<file path="src/rtl/relu_maxpool.sv">
// ReLU fused with non-overlapping P_SIZE x P_SIZE max pooling over a signed feature-map buffer.
// Reads each window element with a 3-phase read loop and writes one non-negative word per window.
module relu_maxpool #(
   parameter int unsigned D_BIT_WIDTH = 16,
   parameter int unsigned I_SIZE      = 4,
   parameter int unsigned CHANNELS    = 3,
   parameter int unsigned P_SIZE      = 2
) (
   input  logic                          clk,
   input  logic                          rstn,
   input  logic                          pool_en,
   input  logic                          pool_start,
   input  logic signed [D_BIT_WIDTH-1:0] src_buf_dout,
   output logic                          src_buf_cs,
   output logic                          src_buf_ren,
   output logic        [15:0]            src_buf_addr,
   output logic                          dst_buf_cs,
   output logic                          dst_buf_wen,
   output logic        [15:0]            dst_buf_addr,
   output logic        [D_BIT_WIDTH-1:0] dst_buf_din,
   output logic                          pool_busy,
   output logic                          pool_done
);

   localparam int unsigned O_SIZE = I_SIZE / P_SIZE;
   localparam int unsigned K_NUM  = P_SIZE * P_SIZE;
   localparam int unsigned CW     = (CHANNELS > 1) ? $clog2(CHANNELS) : 1;
   localparam int unsigned OW     = (O_SIZE > 1) ? $clog2(O_SIZE) : 1;
   localparam int unsigned KW     = (K_NUM > 1) ? $clog2(K_NUM) : 1;

   localparam logic [CW-1:0] C_LAST = CW'(CHANNELS - 1);
   localparam logic [OW-1:0] O_LAST = OW'(O_SIZE - 1);
   localparam logic [KW-1:0] K_LAST = KW'(K_NUM - 1);

   typedef enum logic [2:0] {StIdle, StRead, StWrite, StWrel, StDone} state_e;

   state_e                        state_q;
   logic        [CW-1:0]          ch_q;
   logic        [OW-1:0]          orow_q;
   logic        [OW-1:0]          ocol_q;
   logic        [KW-1:0]          k_q;
   logic        [1:0]             phase_q;
   logic signed [D_BIT_WIDTH-1:0] acc_q;
   logic        [15:0]            src_addr_d;
   logic        [15:0]            dst_addr_d;

   always_comb begin
      src_addr_d = 16'(32'(ch_q) * (I_SIZE * I_SIZE)
                     + (32'(orow_q) * P_SIZE + 32'(k_q) / P_SIZE) * I_SIZE
                     + 32'(ocol_q) * P_SIZE + 32'(k_q) % P_SIZE);
      dst_addr_d = 16'(32'(ch_q) * (O_SIZE * O_SIZE) + 32'(orow_q) * O_SIZE + 32'(ocol_q));
   end

   always_ff @(posedge clk or negedge rstn) begin
      if (!rstn) begin
         state_q      <= StIdle;
         ch_q         <= '0;
         orow_q       <= '0;
         ocol_q       <= '0;
         k_q          <= '0;
         phase_q      <= '0;
         acc_q        <= '0;
         src_buf_cs   <= 1'b0;
         src_buf_ren  <= 1'b1;
         src_buf_addr <= '0;
         dst_buf_cs   <= 1'b0;
         dst_buf_wen  <= 1'b1;
         dst_buf_addr <= '0;
         dst_buf_din  <= '0;
         pool_busy    <= 1'b0;
         pool_done    <= 1'b0;
      end else if (pool_en) begin
         case (state_q)
            StIdle, StDone: begin
               if (pool_start) begin
                  state_q   <= StRead;
                  ch_q      <= '0;
                  orow_q    <= '0;
                  ocol_q    <= '0;
                  k_q       <= '0;
                  phase_q   <= '0;
                  acc_q     <= '0;
                  pool_done <= 1'b0;
                  pool_busy <= 1'b1;
               end else if (state_q == StDone) begin
                  pool_done <= 1'b1;
                  pool_busy <= 1'b0;
               end
            end
            StRead: begin
               case (phase_q)
                  2'd0: begin
                     src_buf_cs   <= 1'b1;
                     src_buf_ren  <= 1'b0;
                     src_buf_addr <= src_addr_d;
                     phase_q      <= 2'd1;
                  end
                  2'd1: phase_q <= 2'd2;
                  default: begin
                     // acc starts at zero, so the signed max also implements ReLU
                     phase_q <= 2'd0;
                     if (src_buf_dout > acc_q) acc_q <= src_buf_dout;
                     if (k_q == K_LAST) begin
                        k_q     <= '0;
                        state_q <= StWrite;
                     end else begin
                        k_q <= k_q + 1'b1;
                     end
                  end
               endcase
            end
            StWrite: begin
               dst_buf_cs   <= 1'b1;
               dst_buf_wen  <= 1'b0;
               dst_buf_addr <= dst_addr_d;
               dst_buf_din  <= acc_q;
               state_q      <= StWrel;
            end
            StWrel: begin
               dst_buf_cs  <= 1'b0;
               dst_buf_wen <= 1'b1;
               acc_q       <= '0;
               state_q     <= StRead;
               if (ocol_q != O_LAST) begin
                  ocol_q <= ocol_q + 1'b1;
               end else begin
                  ocol_q <= '0;
                  if (orow_q != O_LAST) begin
                     orow_q <= orow_q + 1'b1;
                  end else begin
                     orow_q <= '0;
                     if (ch_q != C_LAST) begin
                        ch_q <= ch_q + 1'b1;
                     end else begin
                        ch_q        <= '0;
                        src_buf_cs  <= 1'b0;
                        src_buf_ren <= 1'b1;
                        state_q     <= StDone;
                     end
                  end
               end
            end
            default: state_q <= StIdle;
         endcase
      end
   end

endmodule
</file>
<file path="config.mk">
export PLATFORM = ihp-sg13g2
export DESIGN_NAME = relu_maxpool
export DESIGN_NICKNAME = d
export VERILOG_FILES = /design/src/rtl/relu_maxpool.sv
export SDC_FILE = /design/constraint.sdc
export NUM_CORES = 1
export LEC_CHECK = 0
export BUFFER_PORTS_ARGS = -buffer_cell sg13g2_buf_2
export CORE_MARGIN = 20
export CORE_UTILIZATION = 55
export CTS_CLUSTER_SIZE = 6
export DETAILED_ROUTE_END_ITERATION = 6
export GPL_TIMING_DRIVEN = 1
export PLACE_DENSITY = 0.84
export RECOVER_POWER = 100
export SKIP_CTS_REPAIR_TIMING = 1
export SLEW_MARGIN = 20
export SYNTH_ARGS = -nofsm -noshare
export SYNTH_HDL_FRONTEND = slang
export SYNTH_SLANG_ARGS = --single-unit
</file>
<file path="constraint.sdc">
create_clock -name clk -period 2.6 [get_ports clk]
set_input_delay 0.13 -clock clk [delete_from_list [all_inputs] [get_ports clk]]
set_output_delay 0.13 -clock clk [all_outputs]
set_load 0.05 [all_outputs]
</file>
; ---- Word level (Yosys, flattened, before mapping)
; Cells that the tools add are included.
[totals]
regBits = 81
input_bits = 20
wordCells = 107
[classes]
eq_ne = 15
order_cmp = 1
addsub = 10
mux = 43
n_reduce_logical = 22
[ops]
columns = op, count
row1 = $mux 16, 3
row2 = $pmux 16 s3, 1
row3 = $mux 3, 6
row4 = $ne 2x2->1 const B, 9
row5 = $gt 16x16->1, 1
row6 = $mux 1, 16
row7 = $pmux 2 s2, 4
row8 = $mux 2, 6
row9 = $pmux 1 s2, 6
row10 = $pmux 3 s4, 1
row11 = $reduce_and 3->1, 4
row12 = $reduce_and 4->1, 3
row13 = $reduce_and 5->1, 2
row14 = $reduce_bool 2->1, 5
row15 = $add 8x1->9, 1
row16 = $add 7x2->8, 1
row17 = $add 6x5->7, 1
row18 = $add 5x1->6, 1
row19 = $eq 3x2->1 const B, 2
row20 = $reduce_and 6->1, 1
row21 = $add 4x2->5, 1
row22 = $add 2x1->2 const B, 2
row23 = $reduce_and 2->1, 2
row24 = $reduce_or 2->1, 2
row25 = 9 further kinds, 10

; ---- Logic depth before layout (Yosys ltp)
; Gate-level depths: netlist of the first run.
[depth]
ltp_word = 5
ltp_mapped = 9
mapped_depth_nobuf = 8

; ---- Worst setup path after synthesis of the first run
; Ideal clock, no wire load.
[synth_path]
kind = register to register
start = register acc_q[5]
end = register acc_q[5]
synth_period_minus_slack_ns = 1.289
arrival_ns = 1.172
path_slack_ns = 1.311
setup_ns = 0.117
required_time_ns = 2.483
path_buffers = 1
stages_incl_launch_ff = 10
cell_sequence = dfrbpq_1 xnor2_1 nand4_1 and2_1 o21ai_1 a221oi_1 nor3_2 buf_8 and2_1 a21o_1
[synth_between]
elab_chain_len = 3
[synth_lines]
columns = item, line
row1 = start: declaration, 43  ; logic signed [D_BIT_WIDTH-1:0] acc_q;
row2 = start signal: assignment, 102  ; if (src_buf_dout > acc_q) acc_q <= src_buf_dout;
row3 = $gt 16x16->1, 102
row4 = $ne 2x2->1 (no source line), -
row5 = $reduce_and 5->1 (no source line), -
; Every way passes these cells.
; A chain may end at the register's enable or synchronous reset.

; ---- Worst setup path in the final report of the first run
; Ends and elaborated chain as after synthesis.

==> flow_metrics.py, run 1 <==
metrics = {
    "floorplanning": {
        "start_util_pct": 57.63,
        "core_area_sq_mm": 0.009253,
        "die-area_sq_mm": 0.01917,
        "core.rowCount": 25,
        "ios": 74,
        "dieWidth_microns": 138.5,
        "die_y_microns": 138.5,
        "tap-cell-count": 0,
    },
    "cts": {
        "clkTransAtPathRegs_ns": 0.03,
        "cts-root-buf": "buf_4",
        "cts.sinks": 59,
        "clk_latency_ns": 0.33,
        "clock_path_buffers": 2,
        "htreeDepth": 4,
        "cts_tree": "built",
        "cts_made_buffers": 17,
    },
    "routing": {
        "drt_wl_total_microns": 9511,
        "vias": 2136,
        "wl_per_cell_microns": 24.96,
        "drtIter0Drc": 103,
        "ant_nets": 0,
        "via_per_inst": 5.606,
        "drc": 0,
        "firstDrtPassIters": 4,
    },
    "global_route": {
        "track_usage_pct": 6.949,
        "grt_overflow": 0,
        "antenna_found_initial": 0,
        "grt_pass1_wl_microns": 14720,
        "grt_pass1_vias": 2203,
        "grt_max_degree": 17,
    },
    "timing": {
        "slew_headroom_pct": 83.51,
        "finClkSkew_ns": 0.006769,
        "fanout_violations": 1,
        "max_freq_mhz": 562.5,
        "slew_viol_final": 0,
        "finalWorstSetupSlack_ns": 0.8222,
        "finalCritPeriodShare_pct": 68.38,
        "worstMarginPinSlew_ns": 0.4135,
        "rsz0062_at_grt": "false",
        "hold_violations": 0,
        "setup-tns-final_ns": 0,
        "fin_crit_ns": 1.778,
        "setup_viol": 0,
    },
    "final_layout": {
        "final_cell_mix": "dfrbpq_1, buf_1, mux2_1",
        "area_growth_pct": 16.60,
        "drive_gt1_share_pct": 9.974,
        "layout.nets": 398,
        "final_common_cell": "dfrbpq_1",
        "antennaDiodeCount": 0,
    },
    "logic_synthesis": {
        "ys_warn_count": 1,
        "synth_comb_area_leader": "simple AND/OR/NAND/NOR gates",
        "avgSynthCellArea_sq_um": 18.08,
        "ys_types": 31,
        "muxShareOfSynthArea_pct": 9.187,
        "postSynthCellCount": 295,
        "synth-xor-area-share_pct": 1.361,
        "synth-simple-area-share_pct": 17.97,
        "ys_seq_area_share_pct": 54.20,
        "synth_compound_area_share_pct": 10.92,
        "syn_area_sq_mm": 0.005333,
        "ys_ff_latch": 59,
    },
    "place": {
        "portBuffers": 51,
        "post-dp-hpwl_microns": 7468,
        "routabilityCongestion": 0.5235,
        "dp_worst_setup_slack_ns": 0.9663,
    },
    "pwr": {
        "leakage_nw": 223.5,
        "p_switching_uw": 900.0,
        "seqPwrFrac_pct": 53.1,
        "ir_worst_vdd_v": 0.004894,
        "cellPowerDensity_mw_per_mm2": 531.9,
        "p_sw_share_pct": 27.21,
        "p_int_mw": 2.407,
        "power_frac_clock_pct": 21.9,
        "p_comb_share_pct": 24.9,
    },
    "critical_path": {
        "critPathLaunchType": "register",
        "crit_path_start": "acc_q[5]",
        "path_class": "reg -> reg",
        "crit_chain": "xnor2_1 > nand4_1 > and2_1 > o21ai_1 > a221oi_1 > nor3_1 > buf_1 > and2_1 > a21o_1",
        "max_stage_delay_ns": 0.37,
        "arrival_ns": 1.99,
        "slowest_stage": "nor3_1",
        "crit_required_ns": 2.81,
        "critPathCaptureType": "register",
        "critPathMostFrequentCell": "and2_1",
        "path_max_fanout": 8,
        "rr_startpoint": "acc_q[5]",
    },
    "run_status": {
        "status": "complete, but fails checks",
        "violations": "max-fanout violations",
    },
    "hold_path": {
        "min_path_type": "in -> reg",
        "hp-start": "src_buf_dout[13]",
    },
    "run": {
        "drv_cap": 0,
    },
}
stage by stage:
| stage | instances | utilization, % | cell area [sq um] | total power [mW] | hold WS [ns] |
|---|---|---|---|---|---|
| 3_3_place_gp | 357 | 63.16 | 5844 | 2.592 | 0.2776 |
| 4_1_cts | 379 | 67.69 | 6263 | 3.358 | 0.003035 |
| 6_report | 381 | 67.20 | 6218 | 3.307 | 0.03712 |
| 5_1_grt | 381 | 67.20 | 6218 | 3.457 | 0.01081 |
| 2_1_floorplan | 316 | - | 5485 | 2.393 | 0.2270 |
| 3_5_place_dp | 357 | 63.16 | 5844 | 2.621 | 0.2797 |
cell families (layout without fill, tap and decap cells):
family          count (synthesis)  after routing
simple gates                  104            104
flops                          59             59
compound gates                 54             54
buf+inv                        45            110
mux                            27             27
xor+xnor                        5              5
other cells                     1             22
sequential cells by signal, summed over array words and instances, names as in the netlist, 2 cells and up:
signal and cells:
ch_q 2, dst_buf_addr 4, k_q 2, acc_q 16
dst_buf_din 16, state_q 3, src_buf_addr 6, phase_q 2
worst max-delay path: cells and delay by family (launching register included):
kind,cells,cell delay [ns]
flip-flops,1,0.22
XOR/XNOR,1,0.11
buffers and inverters,1,0.25
AO/OA/AOI/OAI,3,0.32
AND/OR/NAND/NOR,4,0.78
Yosys cell counts, drive strengths merged:
| master | count | area, sq um |
|---|---|---|
| buf | 31 | 255.8 |
| mux2 | 27 | 489.9 |
| tielo | 1 | 7.258 |
| nand4 | 6 | 65.32 |
| xnor2 | 4 | 58.06 |
| or2 | 2 | 18.14 |
| nand2 | 15 | 112.5 |
| a21oi | 13 | 117.9 |
| and3 | 2 | 25.40 |
| and2 | 17 | 154.2 |
| a21o | 23 | 292.1 |
| a22oi | 2 | 21.70 |
| a221oi | 1 | 14.52 |
| nor2b | 10 | 90.72 |
| dfrbpq | 59 | 2890 |
| nor3 | 7 | 78.02 |
| inv | 14 | 76.20 |
| nor2 | 11 | 87.09 |
| o21ai | 15 | 136.1 |
| xor2 | 1 | 14.52 |
| nand3 | 13 | 117.9 |
| nor4 | 2 | 32.66 |
| nand3b | 1 | 12.70 |
| nand2b | 18 | 163.3 |
power groups by stage:
stage                     registers [mW]  clock network, mW  logic (mW)
final                               1.76              0.726       0.825
after global routing                1.78              0.784       0.894
after CTS                           1.76              0.744       0.854
after detailed placement            1.77                  0       0.848
after global placement              1.76                  0       0.831
after floorplan                     1.89                  0       0.507
final timing paths:
check / to / slack (ns) / depth (start not counted)
hold / removal: acc_q[13] / 0.04 / 3
max in group asynchronous: acc_q[10] / 1.38 / 5
setup / recovery: acc_q[5] / 0.82 / 9
hold reg to reg: pool_busy / 0.28 / 2
setup reg to reg: acc_q[5] / 0.82 / 9
min in group asynchronous: pool_done / 0.44 / 2
per-layer routing:
metal	GRT usage [%]	routed length (microns)	share of wire, %	vias up
Metal1	-	-	-	1184
Metal2	18.31	5426	57	925
Metal3	10.47	3947	41	27
Metal4	0	137	1.4	0
Metal5	0	0	0	-
final cells by class:
class	count	area, sq um
inverters	14	76.20
multi-input cells	190	2085
tie cells	22	159.7
repair buffers	74	587.9
clock buffers	17	391.9
fillers	458	3035
flip-flops and latches	59	2890
clock inverters	5	27.22
(Power assumes the default switching activity.)
==> run 2: changes to the inputs <==
--- a/config.mk
+++ b/config.mk
@@ -5,13 +5,14 @@
 export SDC_FILE = /design/constraint.sdc
 export NUM_CORES = 1
 export LEC_CHECK = 0
+export ABC_AREA = 1
 export BUFFER_PORTS_ARGS = -buffer_cell sg13g2_buf_2
 export CORE_MARGIN = 20
 export CORE_UTILIZATION = 55
 export CTS_CLUSTER_SIZE = 6
 export DETAILED_ROUTE_END_ITERATION = 6
 export GPL_TIMING_DRIVEN = 1
-export PLACE_DENSITY = 0.84
+export PLACE_DENSITY = 0.83
 export RECOVER_POWER = 100
 export SKIP_CTS_REPAIR_TIMING = 1
 export SLEW_MARGIN = 20
==> constraint.sdc (replaced) <==
create_clock -name clk -period 1.65 [get_ports clk]
set_input_delay 0.0825 -clock clk [delete_from_list [all_inputs] [get_ports clk]]
set_output_delay 0.0825 -clock clk [all_outputs]
set_load 0.05 [all_outputs]
==> run 2 against run 1 <==
Compared with the run above:
- the flow still finishes with violations (max-fanout violations)
- largest power group unchanged
- count of clock-buffer cells in the layout stayed put
- die area up 5.0%
- cell area up 7.4%
- non-clock buffer count up 10
- first-iteration DRC count is 6.8% higher
- utilization is 0.12 points lower
- clock power grew 58%
- combinational power rose to 2.6 times the previous value
- global-route usage grew 0.62 points
==> flow_metrics.py, run 2 <==
metrics = {
    "run_status": {
        "status": "complete, but fails checks",
        "violations": "max-fanout violations",
    },
    "routing": {
        "drtIter0Drc": 110,
        "drc": 0,
        "vias": 2597,
        "firstDrtPassIters": 4,
        "via_per_inst": 5.366,
        "ant_nets": 0,
        "drt_wl_total_microns": 10390,
        "wl_per_cell_microns": 21.46,
    },
    "timing": {
        "rsz0062_at_grt": "false",
        "fin_crit_ns": 1.457,
        "slew_viol_final": 0,
        "hold_violations": 0,
        "slew_headroom_pct": 90.22,
        "setup_viol": 0,
        "fanout_violations": 1,
        "finalCritPeriodShare_pct": 88.31,
        "setup-tns-final_ns": 0,
        "finClkSkew_ns": 0.003412,
        "worstMarginPinSlew_ns": 0.2453,
        "finalWorstSetupSlack_ns": 0.1929,
        "max_freq_mhz": 686.3,
        "hold_ws_ns": 0.01367,
    },
    "place": {
        "place_area_sq_mm": 0.006278,
        "dp_worst_setup_slack_ns": 0.2408,
        "portBuffers": 51,
        "post-dp-hpwl_microns": 8409,
        "routabilityCongestion": 0.5397,
    },
    "critical_path": {
        "critPathCaptureType": "register",
        "crit_chain": "nand2_1 > nor2_2 > inv_1 > buf_1 > nor3_2 > nand2_1 > buf_1 > o21ai_1",
        "max_stage_delay_ns": 0.22,
        "arrival_ns": 1.65,
        "crit_required_ns": 1.85,
        "slowest_stage": "dfrbpq_1",
        "path_class": "reg -> reg",
        "path_max_fanout": 8,
        "critPathLaunchType": "register",
    },
    "logic_synthesis": {
        "synthFlopType": "dfrbpq_1",
        "postSynthCellCount": 389,
        "ys_types": 28,
        "ys_ff_latch": 59,
        "ys_warn_count": 1,
        "syn_area_sq_mm": 0.005712,
        "yosys.area.top_type": "dfrbpq_1",
        "synth_commonest_cells": "nand2_1, dfrbpq_1, o21ai_1",
        "synth_top_cell_area_share_pct": 50.60,
        "yosys.cell_count.top_type": "nand2_1",
        "ys_seq_area_share_pct": 50.60,
        "avgSynthCellArea_sq_um": 14.68,
        "synthTopCellsByArea": "dfrbpq_1, nand2_1, nand2_2, o21ai_1, nor2_1",
    },
    "global_route": {
        "antenna_found_initial": 0,
        "grt_util_metal2_pct": 19.53,
        "grt_pass1_vias": 2738,
        "grt_pass1_wl_microns": 16690,
        "metal4_usage_pct": 0,
        "grtUsagemetal3_pct": 11.72,
        "grt_overflow": 0,
        "track_usage_pct": 7.572,
        "grt_most_used_layer": "Metal2",
        "grt_max_degree": 17,
    },
    "cts": {
        "clock_path_buffers": 2,
        "clkTransAtPathRegs_ns": 0.03,
        "clk_latency_ns": 0.33,
        "cts.sinks": 59,
        "cts_made_buffers": 17,
        "cts-root-buf": "buf_4",
        "cts_tree": "built",
        "htreeDepth": 4,
    },
    "pwr": {
        "ir_worst_vdd_v": 0.007474,
        "cellPowerDensity_mw_per_mm2": 952.4,
        "leakage_nw": 237.4,
    },
    "floorplanning": {
        "dieWidth_microns": 141.9,
        "start_util_pct": 57.38,
        "die_y_microns": 141.9,
        "core_area_sq_mm": 0.009954,
        "core.rowCount": 26,
        "ios": 74,
        "tap-cell-count": 0,
        "die-area_sq_mm": 0.02014,
    },
    "final_layout": {
        "top_regs": "acc_q (16), dst_buf_din (16), src_buf_addr (6)",
        "drive_gt1_share_pct": 20.04,
        "final_cell_mix": "nand2_1, buf_1, dfrbpq_1",
        "antennaDiodeCount": 0,
        "area_growth_pct": 16.90,
        "layout.nets": 501,
        "finish.instance_area_sq_mm": 0.006677,
        "fill_cells": 532,
        "final_common_cell": "nand2_1",
    },
    "run": {
        "drv_cap": 0,
    },
    "hold_path": {
        "min_path_type": "in -> reg",
    },
}
==> run 2: cell count changes after synthesis, sizes merged, moves of 22 or more <==
| cell | previous run | this run |
|---|---|---|
| mux2 | 27 | 2 |
| nor2 | 11 | 45 |
| nand2 | 15 | 94 |
| o21ai | 15 | 38 |
| a21o | 23 | 1 |
| inv | 14 | 54 |
==> run 2: layer usage <==
layer	wire (microns)	part of all wire, %
Metal5	0	0
Metal4	327	3.1
Metal3	4566	44
Metal2	5492	53
==> run 2: cell families after synthesis <==
group / count (synthesis) / share of synthesized area, %
flops: 59 / 50.60
buf+inv: 86 / 10.39
compound gates: 55 / 9.212
xor+xnor: 4 / 1.017
other cells: 1 / 0.1271
mux: 2 / 0.6353
simple gates: 182 / 28.02
==> run 2: stage by stage <==
stage	cells	utilization [%]	total power, mW
6_report	484	67.08	6.359
4_1_cts	479	67.28	6.501
5_1_grt	484	67.08	6.707
3_3_place_gp	457	63.07	5.258
2_1_floorplan	410	-	4.711
3_5_place_dp	457	63.07	5.342
==> run 2: critical path: cells and delay by family, from the launching register on <==
kind	cells	cell delay, ns
DFF	1	0.22
AOI/OAI and AO/OA	1	0.11
buffers and inverters	3	0.41
and+or+nand+nor	4	0.58
==> run 2: worst paths after layout <==
kind / start / end / slack [ns] / cells after the start
max in group asynchronous: rstn / acc_q[2] / 0.75 / 4
min in group asynchronous: rstn / dst_buf_addr[3] / 0.36 / 2
max reg2reg: state_q[0] / src_buf_addr[5] / 0.19 / 8
min: src_buf_dout[3] / acc_q[3] / 0.01 / 5
max: state_q[0] / src_buf_addr[5] / 0.19 / 8
min reg2reg: dst_buf_din[0] / dst_buf_din[0] / 0.29 / 2
==> run 2: final cells by class <==
class,count,area (sq um),area share (%)
sequential,59,2890,43.29
multi-input combinational,243,2179,32.64
timing repair buffer,84,689.5,10.33
clock buffer,17,391.9,5.870
inverter,54,339.3,5.082
tie,22,159.7,2.391
clock inverter,5,27.22,0.4076
==> run 2: power breakdown <==
part	internal [mW]	switching [mW]
sequential	2.81	0.249
clock	0.738	0.411
combinational	0.610	1.54
==> run 3: changes to the inputs <==
--- a/config.mk
+++ b/config.mk
@@ -5,14 +5,13 @@
 export SDC_FILE = /design/constraint.sdc
 export NUM_CORES = 1
 export LEC_CHECK = 0
-export ABC_AREA = 1
 export BUFFER_PORTS_ARGS = -buffer_cell sg13g2_buf_2
 export CORE_MARGIN = 20
-export CORE_UTILIZATION = 55
-export CTS_CLUSTER_SIZE = 6
+export CORE_UTILIZATION = 54
+export CTS_CLUSTER_SIZE = 4
 export DETAILED_ROUTE_END_ITERATION = 6
 export GPL_TIMING_DRIVEN = 1
-export PLACE_DENSITY = 0.83
+export PLACE_DENSITY = 0.82
 export RECOVER_POWER = 100
 export SKIP_CTS_REPAIR_TIMING = 1
 export SLEW_MARGIN = 20
==> run 3 against run 2 <==
Compared with the run above:
- the run still ends with max-fanout violations unresolved
- first-iteration DRC count shrank 3.6%
- register-to-register slack lost 0.08 ns
- via count shrank 11%
- clock power is essentially flat
- non-clock buffer count grew 10
- cell area shrank 2.6%
- sequential power shrank 9.5%
- global-route usage shrank 0.60 points
- setup slack lost 0.078 ns
- routed wire length shrank 4.4%
- fmax shrank 5.1%
==> flow_metrics.py, run 3 (synthesis gave the netlist of run 1 again) <==
metrics = {
    "run_status": {
        "status": "complete, but fails checks",
        "violations": "max-fanout violations",
    },
    "final_layout": {
        "drive_gt1_share_pct": 10.22,
        "postLayoutCoreUtil_pct": 69.61,
        "final_cell_mix": "dfrbpq_1, buf_1, mux2_1",
        "final_common_cell": "dfrbpq_1",
        "layout.nets": 418,
        "antennaDiodeCount": 0,
        "top_regs": "acc_q (16), dst_buf_din (16), src_buf_addr (6)",
        "area_growth_pct": 21.98,
        "fill_cells": 445,
    },
    "routing": {
        "vias": 2299,
        "drc": 0,
        "drtIter0Drc": 106,
        "wl_per_cell_microns": 24.76,
        "ant_nets": 0,
        "firstDrtPassIters": 4,
        "via_per_inst": 5.733,
        "drt_wl_total_microns": 9927,
    },
    "critical_path": {
        "crit_buf_inv": 1,
        "slowest_stage": "dfrbpq_1",
        "critPathMostFrequentCell": "and2_1",
        "path_class": "reg -> reg",
        "cpLargestDelayFamily": "simple AND/OR/NAND/NOR gates",
        "critPathCaptureType": "register",
        "critPathLaunchType": "register",
        "crit_chain": "xnor2_1 > nand4_1 > and2_1 > o21ai_1 > a221oi_1 > nor3_2 > buf_2 > and2_1 > a21o_1",
        "max_stage_delay_ns": 0.23,
        "arrival_ns": 1.75,
        "path_max_fanout": 8,
        "crit_required_ns": 1.86,
        "r2r_slack_ns": 0.11,
    },
    "cts": {
        "cts_tree": "built",
        "cts-root-buf": "buf_4",
        "clkTransAtPathRegs_ns": 0.03,
        "htreeDepth": 4,
        "clock_path_buffers": 2,
        "clk_latency_ns": 0.33,
        "cts_made_buffers": 17,
        "cts.sinks": 59,
    },
    "place": {
        "routabilityCongestion": 0.5251,
        "dp_worst_setup_slack_ns": 0.05814,
        "portBuffers": 51,
        "post-dp-hpwl_microns": 7582,
    },
    "run": {
        "drv_cap": 0,
    },
    "floorplanning": {
        "tap-cell-count": 0,
        "ios": 74,
        "dieWidth_microns": 139.4,
        "die_y_microns": 139.4,
        "core_area_sq_mm": 0.009344,
        "core.rowCount": 25,
        "start_util_pct": 57.07,
        "die-area_sq_mm": 0.01943,
    },
    "timing": {
        "max_freq_mhz": 651.3,
        "finalCritPeriodShare_pct": 93.05,
        "worstMarginPinSlew_ns": 0.3340,
        "finClkSkew_ns": 0.01025,
        "rsz0062_at_grt": "false",
        "hold_violations": 0,
        "fin_crit_ns": 1.535,
        "fanout_violations": 1,
        "finalWorstSetupSlack_ns": 0.1146,
        "slew_viol_final": 0,
        "setup_viol": 0,
        "setup-tns-final_ns": 0,
        "hold_ws_ns": 0.007754,
        "slew_headroom_pct": 86.68,
    },
    "global_route": {
        "grt_pass1_wl_microns": 14950,
        "track_usage_pct": 6.973,
        "grt_overflow": 0,
        "grt_max_degree": 17,
        "antenna_found_initial": 0,
        "grt_pass1_vias": 2304,
    },
    "hold_path": {
        "min_path_type": "in -> reg",
    },
    "pwr": {
        "ir_worst_vdd_v": 0.006459,
        "p_total_mw": 5.255,
        "leakage_nw": 217.0,
        "cellPowerDensity_mw_per_mm2": 807.9,
    },
}
run 3: cell types whose count changed in the layout (fill, tap and decap cells not counted), sizes merged, moves of 4 or more:
cell	change
a21o	+22
and2	+17
dlygate4sd3	+11
inv	-40
mux2	+25
nand2	-79
nand2b	+17
nand3	-11
nand4	+6
nor2	-34
nor2b	+4
o21ai	-23
run 3: worst paths after layout:
path                                 start              end  depth (start not counted)
setup / recovery                  acc_q[5]        acc_q[10]                          9
hold / removal             src_buf_dout[7]         acc_q[7]                          3
setup reg to reg                  acc_q[5]        acc_q[10]                          9
hold reg to reg                  pool_busy        pool_busy                          2
max in group asynchronous             rstn         acc_q[9]                          4
min in group asynchronous             rstn  src_buf_addr[0]                          2
run 3: report_power, final:
part,switching [mW],internal (mW),total (mW)
registers,0.231,2.54,2.77
clock network,0.409,0.738,1.15
logic,0.790,0.545,1.34
run 3: tightest hold or removal path, delay by kind of cell:
family                 cells  cell delay, ns
and+or+nand+nor            1            0.07
AOI/OAI and AO/OA          1            0.08
buffers and inverters      1            0.07
run 3: routing by layer:
metal   global-route usage [%]  wire length [microns]  up-vias
Metal2                   18.13                   5564     1029
Metal1                       -                      -     1214
Metal5                       0                      0        -
Metal4                       0                    278        0
Metal3                   10.69                   4084       56
run 3: per-stage QoR:
stage,cells,cell area [sq um]
floorplan,316,5485
global placement,360,5868
detailed placement,360,5868
CTS,382,6287
global route,401,6505
finish,401,6505
run 3: area by class of cell:
cell class	instances	area, sq um	area share (%)
Tie cell	22	159.7	2.455
Sequential cell	59	2890	44.44
Timing Repair Buffer	94	863.7	13.28
Clock inverter	5	27.22	0.4184
Multi-Input combinational cell	190	2096	32.22
Clock buffer	17	391.9	6.025
Inverter	14	76.20	1.172
